[config.mk]
export PLATFORM = asap7
export DESIGN_NAME = inverter
export DESIGN_NICKNAME = d
export VERILOG_FILES = /design/src/rtl/inverter_pkg.sv /design/src/rtl/switch_debounce.sv /design/src/rtl/inverter.sv
export SDC_FILE = /design/constraint.sdc
export NUM_CORES = 1
export LEC_CHECK = 0
export ABC_AREA = 0
export ABC_CLOCK_PERIOD_IN_PS = 340
export BUFFER_PORTS_ARGS = -buffer_cell BUFx4_ASAP7_75t_R
export CAP_MARGIN = 10
export CORE_ASPECT_RATIO = 0.7
export CORE_MARGIN = 1.2
export CORE_UTILIZATION = 45
export CORNER = TC
export CTS_CLUSTER_DIAMETER = 10
export DETAILED_ROUTE_END_ITERATION = 10
export MAX_ROUTING_LAYER = M5
export PLACE_DENSITY = 0.62
export SLEW_MARGIN = 20
export SYNTH_ARGS = -nofsm -noshare
export SYNTH_HDL_FRONTEND = slang
export SYNTH_HIERARCHICAL = 1
export SYNTH_MINIMUM_KEEP_SIZE = 0
export SYNTH_SLANG_ARGS = --single-unit
[constraint.sdc]
# times in ps, capacitances in fF
create_clock -name clk -period 340 [get_ports clk]
set_input_delay 0 -clock clk [delete_from_list [all_inputs] [get_ports clk]]
set_output_delay 0 -clock clk [all_outputs]
set_load 1 [all_outputs]
[src/rtl/inverter_pkg.sv]
// Shared display constants for the switch-inverter board demo.
// Segment patterns are active-low {g,f,e,d,c,b,a}. Anode patterns are active-low.
package inverter_pkg;

   localparam logic [6:0] SEG_ZERO  = 7'b1000000;
   localparam logic [6:0] SEG_ONE   = 7'b1111001;
   localparam logic [6:0] SEG_BLANK = 7'h7F;
   localparam logic [3:0] AN_DIGIT0 = 4'b1110;
   localparam logic [3:0] AN_OFF    = 4'hF;

   // Width of the debounce counter. It covers DEBOUNCE_CYCLES up to 2^16-1.
   localparam int unsigned CNT_W = 16;

   function automatic logic [6:0] seg_bit(input logic b);
      return b ? SEG_ONE : SEG_ZERO;
   endfunction

endpackage

[src/rtl/switch_debounce.sv]
// Two-flop synchroniser followed by a saturating debounce counter.
// dout only follows din after the synchronised level has held for DEBOUNCE_CYCLES cycles.
module switch_debounce
   import inverter_pkg::*;
#(
   parameter int unsigned DEBOUNCE_CYCLES = 4
) (
   input  logic clk,
   input  logic rst,
   input  logic din,
   output logic dout
);

   localparam logic [CNT_W-1:0] CNT_LAST = CNT_W'(DEBOUNCE_CYCLES - 1);

   logic [1:0]       sync_pipe;
   logic [CNT_W-1:0] cnt;
   logic             stable;

   always_ff @(posedge clk) begin
      if (rst) begin
         sync_pipe <= '0;
         cnt       <= '0;
         stable    <= 1'b0;
      end else begin
         sync_pipe <= {sync_pipe[0], din};
         if (sync_pipe[1] == stable) begin
            cnt <= '0;
         end else if (cnt == CNT_LAST) begin
            // This is the DEBOUNCE_CYCLES-th consecutive differing cycle.
            stable <= sync_pipe[1];
            cnt    <= '0;
         end else if (cnt != '1) begin
            cnt <= cnt + 1'b1;
         end
      end
   end

   assign dout = stable;

endmodule

[src/rtl/inverter.sv]
// Board demo top: debounced sw0 is inverted and shown as '0' or '1' on the rightmost
// digit of a common-anode 7-segment display. All outputs are registered.
module inverter
   import inverter_pkg::*;
#(
   parameter int unsigned DEBOUNCE_CYCLES = 4
) (
   input  logic       clk,
   input  logic       rst,
   input  logic       sw0,
   output logic [6:0] seg,
   output logic [3:0] an
);

   logic stable;
   logic inv;

   switch_debounce #(
      .DEBOUNCE_CYCLES(DEBOUNCE_CYCLES)
   ) u_debounce (
      .clk (clk),
      .rst (rst),
      .din (sw0),
      .dout(stable)
   );

   assign inv = ~stable;

   always_ff @(posedge clk) begin
      if (rst) begin
         seg <= SEG_BLANK;
         an  <= AN_OFF;
      end else begin
         seg <= seg_bit(inv);
         an  <= AN_DIGIT0;
      end
   end

endmodule

==> run_results.csv, run 1 <==
group,metric,value,unit
clocking,post_cts_resized,0,
clocking,clk_pin_slew,38,ps
global_route,grt_max_degree,17,
synthesis,synth_top_area_share,0.430,
clocking,h-tree-depth,1,
pwr,power,120,uW
critical_path,path_class,"reg -> reg",
synthesis,synth_warnings,33,
timing,finalMaxSlewViolations,0,
routing,route.m4.wl,11,um
floorplan,die-height,7.22,um
synthesis,synthCells,105,
placed_design,portBuffers,9,
routing,vias_per_cell,5.60,
routing,ant_nets,0,
floorplan,row_count,17,
timing,min_period_over_period,0.874,
hold_path,min_path_type,"in -> reg",
synthesis,async_flop_share,0,
synthesis,netlist_area,14.9,um^2
synthesis,ys_seq_area_frac,0.430,
clocking,cts.path.max_buffers,2,
routing,wl_m2,97,um
critical_path,start_kind,"register",
global_route,grt_overflow,0,
cells_and_area,utilization,0.542,
critical_path,crit_fanout,16,
placed_design,place_congestion,0.522,
critical_path,cp-end-kind,"register",
timing,finalSetupTns,0,ps
pwr,p_per_area,7070,mW/mm^2
cells_and_area,final_layout_size_suffix_gt1_frac,0.419,
timing,timing.fmax,3360,MHz
global_route,grt.total_usage,0.0565,
synthesis,avgSynthCellArea,0.142,um^2
critical_path,worstRegToRegCells,5,
cells_and_area,n_antenna_cell,0,
cells_and_area,fillers,160,
job,cap_violations,0,
critical_path,critPathSlowestCell,"DFFHQNx1",
synthesis,ys_seq_elements,22,
synthesis,ys_types,29,
clocking,cts_root_buf,"BUFx2",
floorplan,initial_core_util,0.478,
cells_and_area,multi_input_area,7.38,um^2
routing,wl_m3,96,um
hold_path,holdPathStages,4,
critical_path,max_stage_delay,74,ps
synthesis,synth_area_leaders,"DFFHQNx1, AND2x4, OR3x1",
synthesis,synthSimpleGateAreaFrac,0.352,
pwr,p_leak,15.9,nW
synthesis,synth_compound_area_frac,0.0889,
clocking,clock_latency,48,ps
critical_path,crit_arrival,346,ps
floorplan,pin_count,14,
floorplan,die_x,9.28,um
cells_and_area,seq_area,6.42,um^2
routing,wl,213,um
floorplan,core,31.2,um^2
routing,drc,0,
run_status,status,"complete, no violations",
pwr,max-vdd-ir-drop,1.53,mV
synthesis,post-synth-top-area-cell,"DFFHQNx1",
synthesis,synth-xor-area-share,0.0537,
synthesis,synth-adder-area-share,0,
placed_design,hpwl,161,um
cells_and_area,syn2layout_area_growth,13.5,%
cells_and_area,final_nets,121,
clocking,clock-sinks,22,
global_route,grt_pass1_vias,865,
timing,finalHoldViolCount,0,
synthesis,synth.top_cells.by_count,"DFFHQNx1, BUFx2, OR3x1, INVx1, NAND2x1",
routing,wl_per_cell,1.41,um
global_route,grt_pass1_wl,373,um
routing,firstDrtPassIters,2,
floorplan,die_area,67.0,um^2
timing,finalCriticalPeriod,297,ps
synthesis,synth_comb_area_leader,"simple AND/OR/NAND/NOR gates",
synthesis,synth_most_common_cell,"DFFHQNx1",
timing,fin_skew,4.65,ps
timing,setup_violations,0,
clocking,cts_buffers,3,
routing,drtIter0Drc,18,
timing,rsz0062_at_grt,"no",
timing,relSlewSlack,0.784,
timing,tightestPinTransition,69.2,ps
clocking,cts_tree,"built",
routing,vias,846,
critical_path,critPathRequiredTime,388,ps
synthesis,ys.flop_type,"DFFHQNx1",
critical_path,path_cells,"AND4x1 -> AND5x1 -> AND5x2 -> NOR3x2 -> OA211x2",
sequential cells by signal, summed over array words and instances (netlist names):
signal,count
u_debounce/cnt,16
seg,2
u_debounce/sync_pipe,2
an,1
u_debounce/dout,1
cells by family (layout without fill, tap and decap cells):
kind of cell              after synthesis  in the layout
AOI/OAI and AO/OA                      12             12
DFF                                    22             22
buffers and inverters                  17             26
and+or+nand+nor                        48             48
other                                   1              4
xor gates and xnor gates                5              5
worst max-delay path: cells and delay by family, from the launching register on:
family           cells  cell delay [ps]
flip-flops           1               74
AO/OA/AOI/OAI        1               54
AND/OR/NAND/NOR      4              165
cell usage in the layout (no fill, tap or decap), types with 2 or more instances in the layout:
| master | instances |
|---|---|
| AO21x1 | 2 |
| OR4x1 | 3 |
| OR3x1 | 8 |
| OR2x2 | 4 |
| AND3x2 | 4 |
| BUFx2 | 8 |
| NOR2x1 | 4 |
| INVx1 | 7 |
| XOR2x2 | 4 |
| OAI21x1 | 4 |
| TIEHIx1 | 4 |
| AND2x4 | 5 |
| DFFHQNx1 | 22 |
| AND4x1 | 2 |
| NAND2x1 | 7 |
| OA211x2 | 5 |
| BUFx4 | 9 |
| AND2x2 | 2 |
| AND3x1 | 2 |
layout make-up:
cell class | instances | share of cell area
inverters | 8 | 0.0215
well taps | 34 | 0.0585
flip-flops and latches | 22 | 0.379
multi-input cells | 65 | 0.435
clock buffers | 4 | 0.0198
tie cells | 4 | 0.0103
repair buffers | 14 | 0.0757
where the power goes:
part	total, mW	internal (mW)	leakage [nW]	switching [mW]
Clock	0.0376	0.0145	0.341	0.0231
Combinational	0.00533	0.00280	10.7	0.00252
Sequential	0.0767	0.0762	4.84	0.000490
Total	0.120	0.0935	15.9	0.0262
per-stage QoR:
stage | std cells | hold WS (ps) | setup WS [ps] | cell area (um^2)
after floorplan | 108 | -10.6 | 69.3 | 15.1
after global placement | 142 | 20.1 | 53.0 | 16.2
after detailed placement | 142 | 20.2 | 48.2 | 16.2
after CTS | 151 | 3.69 | 43.0 | 16.9
after global routing | 151 | 3.69 | 33.7 | 16.9
final | 151 | 4.92 | 42.8 | 16.9
path summary, 6_finish.rpt:
| path | start | end | slack [ps] |
|---|---|---|---|
| min reg2reg | u_debounce/sync_pipe[0]$_SDFF_PP0_ | u_debounce/sync_pipe[1]$_SDFF_PP0_ | 46 |
| min | sw0 | u_debounce/sync_pipe[0]$_SDFF_PP0_ | 5 |
| max | u_debounce/cnt[8]$_SDFFE_PP0P_ | u_debounce/cnt[3]$_SDFFE_PP0P_ | 43 |
| max reg2reg | u_debounce/cnt[8]$_SDFFE_PP0P_ | u_debounce/cnt[3]$_SDFFE_PP0P_ | 43 |
layer usage:
metal  vias to the layer above  global-route usage  share of wire
M3                          21              0.0822           0.45
M4                          13              0.0223          0.052
M7                           -                   -              0
M5                           0              0.0113          0.033
M1                         369                   -              -
M2                         443              0.0951           0.46
M6                           0                   -              0
what timing repair did:
item | 4_1_cts | 5_1_grt
hold buffers | 5 | 0
endpoints found under the setup margin | 0 | 0
setup buffers | 0 | 0
endpoints found under the hold margin | 5 | 0
Power figures use the tool's default switching activity.
==> inputs of run 2 (changes only) <==
BUFFER_PORTS_ARGS = -buffer_cell BUFx2_ASAP7_75t_R   (was -buffer_cell BUFx4_ASAP7_75t_R)
==> run_results.csv, run 2 (same netlist as run 1, synthesis figures left out) <==
group,metric,value,unit
timing,relSlewSlack,0.784,
global_route,grt.total_usage,0.0565,
routing,drtIter0Drc,6,
pwr,power,120,uW
clocking,clock_latency,48,ps
routing,wl,217,um
clocking,clock-sinks,22,
critical_path,cp-end-kind,"register",
timing,finalCriticalPeriod,298,ps
routing,firstDrtPassIters,2,
placed_design,place_inst,142,
routing,ant_nets,0,
floorplan,pin_count,14,
critical_path,worstRegToRegCells,5,
timing,fin_skew,3.86,ps
run_status,status,"complete, no violations",
cells_and_area,largest_reg_flops,16,
placed_design,place_congestion,0.529,
routing,drc,0,
floorplan,row_count,17,
floorplan,die_x,9.28,um
clocking,cts.path.max_buffers,2,
timing,hold_ws,11.5,ps
critical_path,critPathRequiredTime,388,ps
critical_path,crit_arrival,346,ps
floorplan,core,31.2,um^2
critical_path,ff2ff_setup_slack,42,ps
clocking,clk_pin_slew,38,ps
critical_path,path_class,"reg -> reg",
routing,wl_m2,102,um
routing,vias,874,
cells_and_area,finalNonFillerCells,152,
hold_path,min_path_type,"in -> reg",
clocking,cts_root_buf,"BUFx2",
timing,tightestPinTransition,69.2,ps
pwr,p_leak,15.3,nW
timing,rsz0062_at_grt,"no",
cells_and_area,top_register,"u_debounce/cnt",
cells_and_area,syn2layout_area_growth,12.2,%
pwr,max-vdd-ir-drop,2.30,mV
routing,vias_per_cell,5.75,
timing,fin_ws,41.6,ps
placed_design,portBuffers,9,
routing,wl_m3,94,um
floorplan,die-height,7.22,um
routing,wl_per_cell,1.43,um
global_route,grt_pass1_wl,372,um
placed_design,hpwl,167,um
floorplan,initial_core_util,0.478,
timing,finalHoldViolCount,0,
clocking,h-tree-depth,1,
cells_and_area,final_common_cell,"DFFHQNx1",
timing,min_period_over_period,0.878,
timing,setup_violations,0,
clocking,cts_tree,"built",
cells_and_area,final_cell_mix,"DFFHQNx1, BUFx2, OR3x1",
clocking,cts_buffers,3,
timing,finalMaxSlewViolations,0,
global_route,grt_pass1_vias,846,
critical_path,start_kind,"register",
placed_design,dp_slack,46.7,ps
hold_path,holdPathStages,4,
timing,finalSetupTns,0,ps
cells_and_area,top_regs,"u_debounce/cnt (16), seg (2), u_debounce/sync_pipe (2)",
job,cap_violations,0,
cells_and_area,n_antenna_cell,0,
global_route,grt_overflow,0,
cells_and_area,final_nets,122,
floorplan,die_area,67.0,um^2
timing,timing.fmax,3350,MHz
clocking,post_cts_resized,0,
pwr,p_per_area,7140,mW/mm^2
global_route,grt_max_degree,17,
cells_and_area,final_layout_size_suffix_gt1_frac,0.424,
routing,route.m4.wl,13,um
critical_path,crit_fanout,16,
## run 2: changes by cell type in the layout (fill, tap and decap cells not counted)
cell | before | now
BUFx2 | 8 | 18
BUFx4 | 9 | 0
## run 2: where the power goes
group	internal [mW]	leakage [nW]	switching [mW]	total [mW]
clock network	0.0145	0.341	0.0234	0.0379
registers	0.0762	4.84	0.000481	0.0767
logic	0.00238	10.1	0.00256	0.00495
## run 2: layer usage
layer / up-vias / GRT usage / part of all wire
M1: 371 / - / -
M2: 463 / 0.103 / 0.47
M3: 30 / 0.0812 / 0.43
M4: 10 / 0.0205 / 0.060
M5: 0 / 0.00531 / 0.028
M6: 0 / - / 0
M7: - / - / 0
## run 2: critical path: stages (launching register included)
cell and delay (ps):
DFFHQNx1 75, AND4x1 36, AND5x1 43, AND5x2 48
NOR3x2 38, OA211x2 54
## run 2: through the flow
| stage | cell area [um^2] | utilization |
|---|---|---|
| floorplan | 15.1 | - |
| global placement | 16.0 | 0.512 |
| detailed placement | 16.0 | 0.512 |
| CTS | 16.8 | 0.536 |
| global route | 16.8 | 0.536 |
| finish | 16.8 | 0.536 |
## run 2: area by class of cell
type,count,area (um^2)
Tap cell,34,0.991
Fill cell,159,14.5
Sequential cell,22,6.42
Inverter,8,0.365
Tie cell,4,0.175
Clock buffer,4,0.335
Timing Repair Buffer,15,1.09
Multi-Input combinational cell,65,7.38
## run 2: what timing repair did
action                                 CTS  global route
endpoints found under the hold margin    5             0
hold buffers                             6             0
setup buffers                            0             0
setup endpoints to repair                0             0
## run 2: final timing paths
| check | startpoint | to |
|---|---|---|
| max | u_debounce/cnt[8]$_SDFFE_PP0P_ | u_debounce/cnt[14]$_SDFFE_PP0P_ |
| min | rst | seg[2]$_SDFF_PP1_ |
| max reg2reg | u_debounce/cnt[8]$_SDFFE_PP0P_ | u_debounce/cnt[14]$_SDFFE_PP0P_ |
| min reg2reg | u_debounce/sync_pipe[0]$_SDFF_PP0_ | u_debounce/sync_pipe[1]$_SDFF_PP0_ |
==> inputs of run 3 (changes only) <==
CORE_UTILIZATION = 50   (was 45)
PLACE_DENSITY = 0.68   (was 0.62)
==> run_results.csv, run 3 (same netlist as run 1, synthesis figures left out) <==
group,metric,value,unit
global_route,grt.total_usage,0.0575,
clocking,post_cts_resized,0,
routing,wl_per_cell,1.39,um
timing,tightestPinTransition,70.3,ps
cells_and_area,largest_reg_flops,16,
floorplan,die_x,8.93,um
pwr,p_comb_frac,0.043,
routing,drtIter0Drc,8,
floorplan,core,28.0,um^2
hold_path,holdPathStages,4,
clocking,cts_tree,"built",
hold_path,min_path_type,"in -> reg",
cells_and_area,utilization,0.595,
global_route,grt_overflow,0,
pwr,p_seq_frac,0.662,
critical_path,crit_family,"simple AND/OR/NAND/NOR gates",
clocking,cts_root_buf,"BUFx2",
cells_and_area,top_regs,"u_debounce/cnt (16), seg (2), u_debounce/sync_pipe (2)",
pwr,p_sw,26.9,uW
critical_path,ff2ff_setup_slack,40,ps
floorplan,row_count,16,
routing,firstDrtPassIters,4,
cells_and_area,final_nets,122,
timing,timing.fmax,3340,MHz
critical_path,timing.rr.end,"u_debounce/cnt[9]$_SDFFE_PP0P_",
critical_path,critPathRequiredTime,387,ps
routing,wl,209,um
timing,finalHoldViolCount,0,
timing,relSlewSlack,0.780,
cells_and_area,top_register,"u_debounce/cnt",
timing,fin_skew,5.16,ps
pwr,pwr-share-clk,0.296,
critical_path,critical_path_buf_inv_count,0,
pwr,internal-power,89.0,uW
critical_path,crit_arrival,347,ps
placed_design,place_congestion,0.502,
pwr,p_per_area,6960,mW/mm^2
cells_and_area,final_layout_size_suffix_gt1_frac,0.424,
floorplan,pin_count,14,
critical_path,crit_fanout,16,
critical_path,start_kind,"register",
critical_path,path_class,"reg -> reg",
placed_design,portBuffers,9,
pwr,switching_share,0.232,
clocking,clock_latency,49,ps
timing,setup_violations,0,
hold_path,worstHoldEndpoint,"an[0]$_DFF_P_",
clocking,cts.path.max_buffers,2,
timing,min_period_over_period,0.882,
routing,ant_nets,0,
pwr,p_leak,15.2,nW
global_route,grt_pass1_vias,850,
cells_and_area,final_cell_mix,"DFFHQNx1, BUFx2, OR3x1",
clocking,clk_pin_slew,39,ps
critical_path,max_stage_delay,75,ps
critical_path,path_cells,"AND4x1 -> AND5x1 -> AND5x2 -> NOR3x2 -> OA211x2",
cells_and_area,n_antenna_cell,0,
job,cap_violations,0,
global_route,grt_max_degree,17,
floorplan,die_area,62.3,um^2
placed_design,hpwl,161,um
critical_path,crit_start,"u_debounce/cnt[8]$_SDFFE_PP0P_",
run_status,status,"complete, no violations",
pwr,max-vdd-ir-drop,1.91,mV
critical_path,r2r-start,"u_debounce/cnt[8]$_SDFFE_PP0P_",
hold_path,hp-start,"rst",
timing,finalSetupTns,0,ps
routing,vias,882,
floorplan,initial_core_util,0.533,
placed_design,place_inst,140,
routing,vias_per_cell,5.88,
clocking,h-tree-depth,1,
critical_path,worstRegToRegCells,5,
clocking,cts_buffers,3,
timing,finalMaxSlewViolations,0,
cells_and_area,final_common_cell,"DFFHQNx1",
timing,finalCriticalPeriod,300,ps
critical_path,critPathSlowestCell,"DFFHQNx1",
critical_path,cp-end-kind,"register",
global_route,grt_pass1_wl,360,um
clocking,clock-sinks,22,
floorplan,die-height,6.97,um
cells_and_area,finalNonFillerCells,150,
timing,rsz0062_at_grt,"no",
cells_and_area,syn2layout_area_growth,11.5,%
routing,drc,0,
[run 3: cell types whose count changed in the layout (fill, tap and decap cells not counted)]
cell	previous run	this run
INVx3	0	1
BUFx4f	1	0
[run 3: worst min-delay path: stages]
cell and delay, ps:
BUFx2 15, BUFx2 17, BUFx2 21, BUFx2 24
[run 3: repair_timing]
action                                 4_1_cts  5_1_grt
endpoints found under the hold margin        5        0
hold buffers                                 6        0
setup buffers                                0        0
[run 3: final cells by class]
type / instances / area [um^2]
Clock inverter: 1 / 0.0729
Tap cell: 32 / 0.933
Clock buffer: 3 / 0.219
Sequential cell: 22 / 6.42
Multi-Input combinational cell: 65 / 7.38
Inverter: 8 / 0.365
Fill cell: 144 / 11.3
Tie cell: 4 / 0.175
Timing Repair Buffer: 15 / 1.09
[run 3: worst max-delay path by stage]
stage / endpoint / slack [ps] / cells past startpoint
floorplan: u_debounce/cnt[13]$_SDFFE_PP0P_ / 69 / 5
global placement: u_debounce/cnt[3]$_SDFFE_PP0P_ / 53 / 5
detailed placement: u_debounce/cnt[3]$_SDFFE_PP0P_ / 47 / 5
CTS: u_debounce/cnt[9]$_SDFFE_PP0P_ / 40 / 5
global route: u_debounce/cnt[9]$_SDFFE_PP0P_ / 31 / 5
finish: u_debounce/cnt[9]$_SDFFE_PP0P_ / 40 / 5
[run 3: per-stage QoR]
step,hold slack [ps],cell area [um^2],setup WS (ps),power (mW)
2_1_floorplan,-10.6,15.1,69.3,0.0835
3_3_place_gp,17.2,15.9,53.2,0.0839
3_5_place_dp,17.5,15.9,46.5,0.0840
4_1_cts,9.02,16.7,40.3,0.117
5_1_grt,9.37,16.7,30.7,0.119
6_report,10.8,16.7,40.3,0.116
[run 3: routing by layer]
metal  up-vias  part of all wire  GRT usage  routed length [um]
M1         371                 -          -                   -
M2         460              0.44      0.106                  93
M3          42              0.44     0.0800                  92
M4           9             0.091     0.0228                  19
M5           0             0.019    0.00686                   4
M6           0                 0          -                   0
M7           -                 0          -                   0
[run 3: power groups by stage]
| stage | Combinational (mW) | Sequential (mW) | Clock [mW] |
|---|---|---|---|
| global route | 0.00536 | 0.0767 | 0.0368 |
| CTS | 0.00498 | 0.0767 | 0.0353 |
| floorplan | 0.00334 | 0.0801 | 0 |
| global placement | 0.00377 | 0.0802 | 0 |
| finish | 0.00497 | 0.0767 | 0.0343 |
| detailed placement | 0.00383 | 0.0802 | 0 |
